**config.mk**
```make
export PLATFORM = asap7
export DESIGN_NAME = rca_share_ctrl
export DESIGN_NICKNAME = d
export VERILOG_FILES = /design/src/rtl/rca_pkg.sv /design/src/rtl/fulladdr_32_bit.sv /design/src/rtl/rca_share_ctrl.sv
export SDC_FILE = /design/constraint.sdc
export NUM_CORES = 1
export LEC_CHECK = 0
export ABC_AREA = 1
export BUFFER_PORTS_ARGS = -buffer_cell BUFx2_ASAP7_75t_R
export CAP_MARGIN = 10
export CORE_UTILIZATION = 61
export CORNER = WC
export CTS_BUF_LIST = BUFx2_ASAP7_75t_R BUFx4_ASAP7_75t_R BUFx8_ASAP7_75t_R
export CTS_CLUSTER_DIAMETER = 50
export CTS_CLUSTER_SIZE = 8
export DETAILED_ROUTE_END_ITERATION = 12
export GPL_TIMING_DRIVEN = 0
export PLACE_DENSITY = 0.9
export SYNTH_ARGS = -nofsm -noshare
export SYNTH_HDL_FRONTEND = slang
export SYNTH_SLANG_ARGS = --single-unit
```
**constraint.sdc**
```tcl
# times in ps, capacitances in fF
create_clock -name clk -period 2530 [get_ports clk]
set_input_delay 253 -clock clk [delete_from_list [all_inputs] [get_ports clk]]
set_output_delay 253 -clock clk [all_outputs]
set_load 1 [all_outputs]
```
**src/rtl/rca_pkg.sv**
```systemverilog
// Shared definitions for the shared ripple-carry adder sequencer.
package rca_pkg;

    localparam int SLICE_W   = 32;
    localparam int MAX_WORDS = 16;
    localparam int MAX_W     = SLICE_W * MAX_WORDS;

    typedef enum logic [1:0] {
        IDLE = 2'd0,
        RUN  = 2'd1,
        DONE = 2'd2
    } state_e;

    // Pick 32-bit slice number idx out of a widest-case operand vector.
    function automatic logic [SLICE_W-1:0] sliceSel(input logic [MAX_W-1:0] vec,
                                                    input int unsigned      idx);
        return vec[SLICE_W*idx +: SLICE_W];
    endfunction

endpackage

```
**src/rtl/fulladdr_32_bit.sv**
```systemverilog
// 32-bit adder slice with carry in and carry out, shared by all requesters.
module fulladdr_32_bit (
    output logic [31:0] sum,
    output logic        c_out,
    input  logic [31:0] a,
    input  logic [31:0] b,
    input  logic        c_in
);

    assign {c_out, sum} = {1'b0, a} + {1'b0, b} + {32'd0, c_in};

endmodule

```
**src/rtl/rca_share_ctrl.sv**
```systemverilog
// Round-robin sequencer that shares one 32-bit adder between two requesters,
// processing a WORDS-slice add one slice per cycle, least-significant first.
module rca_share_ctrl
    import rca_pkg::*;
#(
    parameter int WORDS = 4
) (
    input  logic                       clk,
    input  logic                       rst_n,
    input  logic                       req0_valid,
    output logic                       req0_ready,
    input  logic [SLICE_W*WORDS-1:0]   req0_a,
    input  logic [SLICE_W*WORDS-1:0]   req0_b,
    input  logic                       req0_cin,
    input  logic                       req1_valid,
    output logic                       req1_ready,
    input  logic [SLICE_W*WORDS-1:0]   req1_a,
    input  logic [SLICE_W*WORDS-1:0]   req1_b,
    input  logic                       req1_cin,
    output logic                       rsp_valid,
    input  logic                       rsp_ready,
    output logic                       rsp_id,
    output logic [SLICE_W*WORDS-1:0]   rsp_sum,
    output logic                       rsp_cout
);

    localparam int N     = SLICE_W * WORDS;
    localparam int IDX_W = (WORDS > 1) ? $clog2(WORDS) : 1;

    state_e             state_q;
    logic [N-1:0]       opA_q;
    logic [N-1:0]       opB_q;
    logic [N-1:0]       sum_q;
    logic [IDX_W-1:0]   idx_q;
    logic               carry_q;
    logic               id_q;
    logic               last_q;

    logic               grantId_d;
    logic               grantGo_d;
    logic [N-1:0]       selA_d;
    logic [N-1:0]       selB_d;
    logic               selCin_d;
    logic [SLICE_W-1:0] adderA;
    logic [SLICE_W-1:0] adderB;
    logic [SLICE_W-1:0] adderSum;
    logic               adderCout;

    // Grant picks the non-last requester under contention, else whichever is valid.
    always_comb begin
        grantId_d = 1'b0;
        if (req0_valid && req1_valid) begin
            grantId_d = ~last_q;
        end else if (req1_valid) begin
            grantId_d = 1'b1;
        end
        grantGo_d = rst_n && (state_q == IDLE) && (req0_valid || req1_valid);
        selA_d    = grantId_d ? req1_a   : req0_a;
        selB_d    = grantId_d ? req1_b   : req0_b;
        selCin_d  = grantId_d ? req1_cin : req0_cin;
    end

    assign req0_ready = grantGo_d && !grantId_d;
    assign req1_ready = grantGo_d &&  grantId_d;

    assign adderA = sliceSel(MAX_W'(opA_q), 32'(idx_q));
    assign adderB = sliceSel(MAX_W'(opB_q), 32'(idx_q));

    fulladdr_32_bit u_adder (
        .sum   (adderSum),
        .c_out (adderCout),
        .a     (adderA),
        .b     (adderB),
        .c_in  (carry_q)
    );

    // Control FSM plus operand capture, slice write-back and carry chaining.
    always_ff @(posedge clk or negedge rst_n) begin
        if (!rst_n) begin
            state_q <= IDLE;
            opA_q   <= '0;
            opB_q   <= '0;
            sum_q   <= '0;
            idx_q   <= '0;
            carry_q <= 1'b0;
            id_q    <= 1'b0;
            last_q  <= 1'b1;
        end else begin
            unique case (state_q)
                IDLE: begin
                    if (grantGo_d) begin
                        opA_q   <= selA_d;
                        opB_q   <= selB_d;
                        carry_q <= selCin_d;
                        id_q    <= grantId_d;
                        last_q  <= grantId_d;
                        idx_q   <= '0;
                        state_q <= RUN;
                    end
                end
                RUN: begin
                    sum_q[idx_q*SLICE_W +: SLICE_W] <= adderSum;
                    carry_q <= adderCout;
                    if (idx_q == IDX_W'(WORDS-1)) begin
                        state_q <= DONE;
                    end else begin
                        idx_q <= idx_q + 1'b1;
                    end
                end
                DONE: begin
                    if (rsp_ready) begin
                        idx_q   <= '0;
                        state_q <= IDLE;
                    end
                end
                default: state_q <= IDLE;
            endcase
        end
    end

    assign rsp_valid = (state_q == DONE);
    assign rsp_sum   = sum_q;
    assign rsp_cout  = carry_q;
    assign rsp_id    = id_q;

endmodule

```
## After elaboration in Yosys (flattened, before gate mapping)

Index checks and enable logic that the tools add are counted.

| storage, ports and cells | value |
|---|---|
| logic and storage cells | 53 |
| input bits | 519 |
| output and inout bits | 133 |
| flip-flop bits (word level) | 391 |

| operators by class | value |
|---|---|
| bitwise logic cells | 1 |
| $add $sub $neg | 4 |
| reductions and logical operators | 14 |
| mux-type cells | 15 |
| shift operators | 4 |
| equal/unequal tests | 7 |

Operators by type and width:

| kind | count |
|---|---|
| 512-bit by 8-bit indexed part select with 32-bit output | 2 |
| 128-bit two-way mux | 2 |
| 128-bit bitwise mux | 1 |
| 32-bit by 34-bit variable shift with 128-bit output (first input constant) | 1 |
| 32-bit by 34-bit indexed part select with 128-bit output | 1 |
| 7-bit negation with 34-bit output | 1 |
| 32-bit by 32-bit adder with 33-bit output | 1 |
| 33-bit by 1-bit adder with 33-bit output | 1 |
| 2-bit one-hot mux with 3 select lines | 2 |
| 2-bit two-way mux | 5 |
| 2-bit != test (second input constant) | 3 |
| 1-bit logical AND | 5 |
| 2-bit equality test (second input constant) | 2 |
| 1-bit two-way mux | 4 |
| 2-bit AND reduction | 2 |
| 4-bit AND reduction | 1 |
| 3-bit AND reduction | 1 |
| 3-bit nonzero test | 1 |
| 2-bit by 1-bit adder with 2-bit output (second input constant) | 1 |
| 2-bit by 1-bit equality test with 1-bit output (second input constant) | 1 |
| 2-bit zero test | 1 |
| 2-bit by 1-bit != test with 1-bit output (second input constant) | 1 |
| 1-bit one-hot mux with 2 select lines | 1 |
| 2-bit nonzero test | 1 |
| other kinds (3) | 3 |

## Longest topological paths before layout

| depth | value |
|---|---|
| word-level depth | 5 |
| depth in mapped cells | 21 |
| mapped depth without buffers | 18 |

## Cells and area by module

A second synthesis with hierarchy kept.

| unflattened totals | value |
|---|---|
| cell total of the unflattened synthesis | 3150 |
| area, all modules | 393.237 um2 |

By module, submodules not included:

| module | instances | area each (um2) | seq. area each (um2) | cells an instance |
|---|---|---|---|---|
| rca_share_ctrl | 1 | 348.039 | 148.220 | 2723 |
| fulladdr_32_bit | 1 | 45.198 | 0.000 | 427 |

## Least setup slack after synthesis

OpenSTA, ideal clock, no wires.

| timing path | value |
|---|---|
| kind | reg-to-reg |
| start point | register idx_q[0] |
| end point | register sum_q[14] (netlist: rsp_sum[14]) |
| cell stages (with the launch flop) | 18 |
| path buffers | 3 |
| data required time | 2495.6 ps |
| slack | 1693.7 ps |
| arrival time | 801.9 ps |
| library setup time | 34.4 ps |
| period minus slack after synthesis | 836.3 ps |
| cells stage by stage | DFFASRHQNx1 > BUFx12f > NOR2x1 > BUFx6f > BUFx2 > INVx1 > OA22x2 > OA21x2 > OA21x2 > FAx1 > FAx1 > INVx1 > NAND3x1 > AOI21x1 > NOR2x1 > XOR2x2 > NAND2x1 > OA21x2 |

| on the way | value |
|---|---|
| cells in the longest elaborated chain, start to end | 5 |
| elaborated cells between the ends (all ways) | 8 |
| classes of those cells | add/sub (3); shift (4); mux (1) |

RTL lines:

| what | line | text |
|---|---|---|
| start: declaration | rca_share_ctrl.sv:34 | `logic [IDX_W-1:0] idx_q;` |
| start signal: assignment | rca_share_ctrl.sv:107 | `idx_q <= idx_q + 1'b1;` |
| 512-bit by 8-bit indexed part select with 32-bit output | rca_pkg.sv:17 | `return vec[SLICE_W*idx +: SLICE_W];` |
| 32-bit by 32-bit adder with 33-bit output | fulladdr_32_bit.sv:10 | `assign {c_out, sum} = {1'b0, a} + {1'b0, b} + {32'd0, c_in};` |
| 33-bit by 1-bit adder with 33-bit output | fulladdr_32_bit.sv:10 |  |
| 32-bit by 34-bit indexed part select with 128-bit output | rca_share_ctrl.sv:102 | `sum_q[idx_q*SLICE_W +: SLICE_W] <= adderSum;` |
| 128-bit bitwise mux (*) | rca_share_ctrl.sv:102 |  |
| end signal: indexed assignment | rca_share_ctrl.sv:102 |  |
| end: declaration | rca_share_ctrl.sv:33 | `logic [N-1:0] sum_q;` |

Mark *: on every way between the ends. The rest lies on a longest branch, timed or not.
A chain may end at the register's enable or synchronous reset.

## Worst setup path after layout

| timing path | value |
|---|---|
| start point | input rst_n |
| end point | output req1_ready |

| on the way | value |
|---|---|
| cells in the longest elaborated chain, start to end | 3 |

RTL lines:

| what | line | text |
|---|---|---|
| start: declaration | rca_share_ctrl.sv:9 | `input logic rst_n,` |
| 1-bit logical AND (2 in a row) | rca_share_ctrl.sv:57 | `grantGo_d = rst_n && (state_q == IDLE) && (req0_valid \|\| req1_valid);` |
| 1-bit logical AND | rca_share_ctrl.sv:64 | `assign req1_ready = grantGo_d && grantId_d;` |
| end: declaration | rca_share_ctrl.sv:16 | `output logic req1_ready,` |

No other way between the ends.

==> flow_summary.yaml <==
routing:
  viasPerCell: 7.875
  wl_per_cell_um: 2.961
  num_vias: 28427
  drc_errors: 0
  antenna_left: 0
  drt_first_iter_violations: 911
  drt-total-wl_um: 10690
  drt_first_pass_iters: 7
synthesis:
  syn_area_sq_um: 336.6
  ys_types: 39
  synth_warnings: 1
  synth.ff_latch_count: 391
  synth_cells: 2333
  avgSynthCellArea_sq_um: 0.1443
  seq_area_frac_synth_pct: 44.04
floorplanning:
  fp.dieH_um: 25.49
  core_sq_um: 544.2
  die_area_sq_um: 649.7
  pin_count: 652
  fp.dieW_um: 25.49
  initial_core_util_pct: 61.85
  fp-row-count: 86
timing:
  max_freq_mhz: 926.6
  fin_skew_ps: 10.74
  worstMarginPinSlew_ps: 188.0
  period_needed_ps: 1079
  post-route-period-util_pct: 42.66
  setup-tns-final_ps: 0
  relSlewSlack_pct: 41.24
  grt_setup_unrepaired: "false"
  maxSlewViolCount: 0
  finalHoldViolCount: 0
  setup_viol: 0
  setup_slack_ps: 1451
placed_design:
  hpwl_um: 8920
  gp_congestion: 0.6621
  place_ws_ps: 1488
  portBuffers: 651
clocking:
  cts_root_buf: "BUFx8"
  cts_setup_buffers: 0
  clk_pin_slew_ps: 19
  post_cts_resized: 0
  cts_buffer_depth: 3
  cts_tree: "built"
  clock_latency_ps: 130
  cts_buffers: 54
  hold_buffers: 0
  cts.sinks: 391
  cts.htree.levels: 2
global_route:
  grt_overflow: 0
  grt_pass1_wl_um: 15380
  grt_pass1_vias: 26311
  grt_max_degree: 74
  grt_use_total_pct: 19.52
layout:
  syn_to_final_growth_pct: 24.40
  final_common_cell: "BUFx2"
  fillers: 2508
  drive_above_1_share_pct: 35.81
  diodes: 0
  layout_common_cells: "765 x BUFx2, 391 x DFFASRHQNx1, 391 x TIEHIx1"
  fin_nets: 3957
setup_path:
  path_buf_inv: 6
  path_cells: "BUFx8 > BUFx24 > BUFx24 > OAI21x1 > OR3x1 > NOR2x1 > BUFx2 > BUFx2 > BUFx2"
  cp_max_fo: 73
  crit_slowest_cell: "BUFx24"
  cp_top_family: "buffers and inverters"
  start_kind: "primary input"
  end_kind: "output pin"
  path_class: "in -> out"
  critical-path-max-stage-delay_ps: 72
  cp_data_arrival_time_ps: 826
  cpMostUsedCell: "BUFx2"
  cp.required_ps: 2277
hold_path:
  hold_path_class: "reg -> reg"
run:
  maxCapViolCount: 0
status:
  status: "complete, no violations"
## area by class of cell
| class | instances | area, sq um | area share (%) |
|---|---|---|---|
| Clock inverter | 2 | 0.1750 | 0.04179 |
| Tie cell | 391 | 17.10 | 4.085 |
| Clock buffer | 56 | 9.696 | 2.316 |
| Timing Repair Buffer | 657 | 50.18 | 11.99 |
| Tap cell | 172 | 5.016 | 1.198 |
| Inverter | 370 | 16.45 | 3.928 |
| Buffer | 145 | 12.38 | 2.956 |
| Sequential cell | 391 | 148.2 | 35.40 |
| Multi-Input combinational cell | 1426 | 159.5 | 38.09 |
## cells in the mapped netlist
library cell	count	area, sq um
AND2x2	185	16.18
AND2x4	3	0.4374
AND3x1	5	0.4374
AO21x1	21	1.837
AO221x1	257	37.47
AO32x1	1	0.1166
AOI21x1	118	13.76
AOI22x1	78	11.37
BUFx12f	5	1.312
BUFx2	114	8.311
BUFx3	14	1.225
BUFx4	1	0.1021
BUFx4f	2	0.2333
BUFx5	4	0.4666
BUFx6f	5	0.7290
DFFASRHQNx1	391	148.2
FAx1	2	0.4082
INVx1	358	15.66
INVx2	10	0.5832
INVx4	1	0.08748
INVx6	1	0.1166
MAJx2	3	0.3937
NAND2x1	164	14.35
NAND2x2	22	3.208
NAND3x1	9	1.443
NOR2x1	295	25.81
NOR2x2	14	2.041
NOR3x1	2	0.3208
OA211x2	1	0.1166
OA21x2	64	6.532
OA22x2	2	0.2916
OAI21x1	105	12.25
OAI22x1	2	0.2916
OR2x2	12	1.050
OR3x1	6	0.5249
TIEHIx1	1	0.04374
XNOR2x1	2	0.3499
XNOR2x2	19	3.047
XOR2x2	34	5.453
## state kept, by name (all words and copies together) (netlist names)
name,cells
idx_q,2
last_q,1
state_q,2
rsp_sum,128
opB_q,128
rsp_id,1
rsp_cout,1
opA_q,128
## cells by family (layout without fill, tap and decap cells)
family,after synthesis,count (layout),synth area share (%)
AO/OA/AOI/OAI,649,649,24.97
AND/OR/NAND/NOR,717,717,19.55
buffers and inverters,515,1230,8.564
adder cells (fa/ha/maj),5,5,0.2382
other,1,391,0.01300
XOR/XNOR,55,55,2.629
flip-flops,391,391,44.04
## through the flow
step / hold slack, ps / area [sq um] / std cells / utilization [%]
2_1_floorplan: 97.52 / 353.6 / 2723 / -
3_3_place_gp: 101.9 / 406.1 / 3546 / 74.63
3_5_place_dp: 102.5 / 408.8 / 3552 / 75.13
4_1_cts: 102.5 / 418.7 / 3610 / 76.94
5_1_grt: 106.9 / 418.7 / 3610 / 76.94
6_report: 102.9 / 418.7 / 3610 / 76.94
## per-layer routing
layer	vias to the layer above	wire (um)	GRT usage [%]
M4	654	2164	9.291
M2	14729	2710	39.69
M5	14	756	7.603
M7	-	0	0
M3	3467	5050	39.79
M1	9563	-	-
M6	0	5	0
## path summary, 6_finish.rpt
| kind | from | endpoint | slack (ps) | cells after the start |
|---|---|---|---|---|
| worst min register to register | last_q | last_q | 103 | 2 |
| worst min-delay path | last_q | last_q | 103 | 2 |
| min in group asynchronous | rst_n | rsp_sum[7] | 131 | 1 |
| worst max register to register | idx_q[0] | rsp_sum[14] | 1575 | 17 |
| worst max-delay path | rst_n | req1_ready | 1451 | 9 |
| max in group asynchronous | rst_n | opA_q[86] | 2096 | 4 |
## tightest hold or removal path, delay by kind of cell, from the launching register on
family	cells	cell delay, ps
flip-flops	1	77
buffers and inverters	1	17
AO/OA/AOI/OAI	1	31
Power is not shown: default switching activity piles up to over one toggle a cycle in this logic, so the estimate is an artifact.
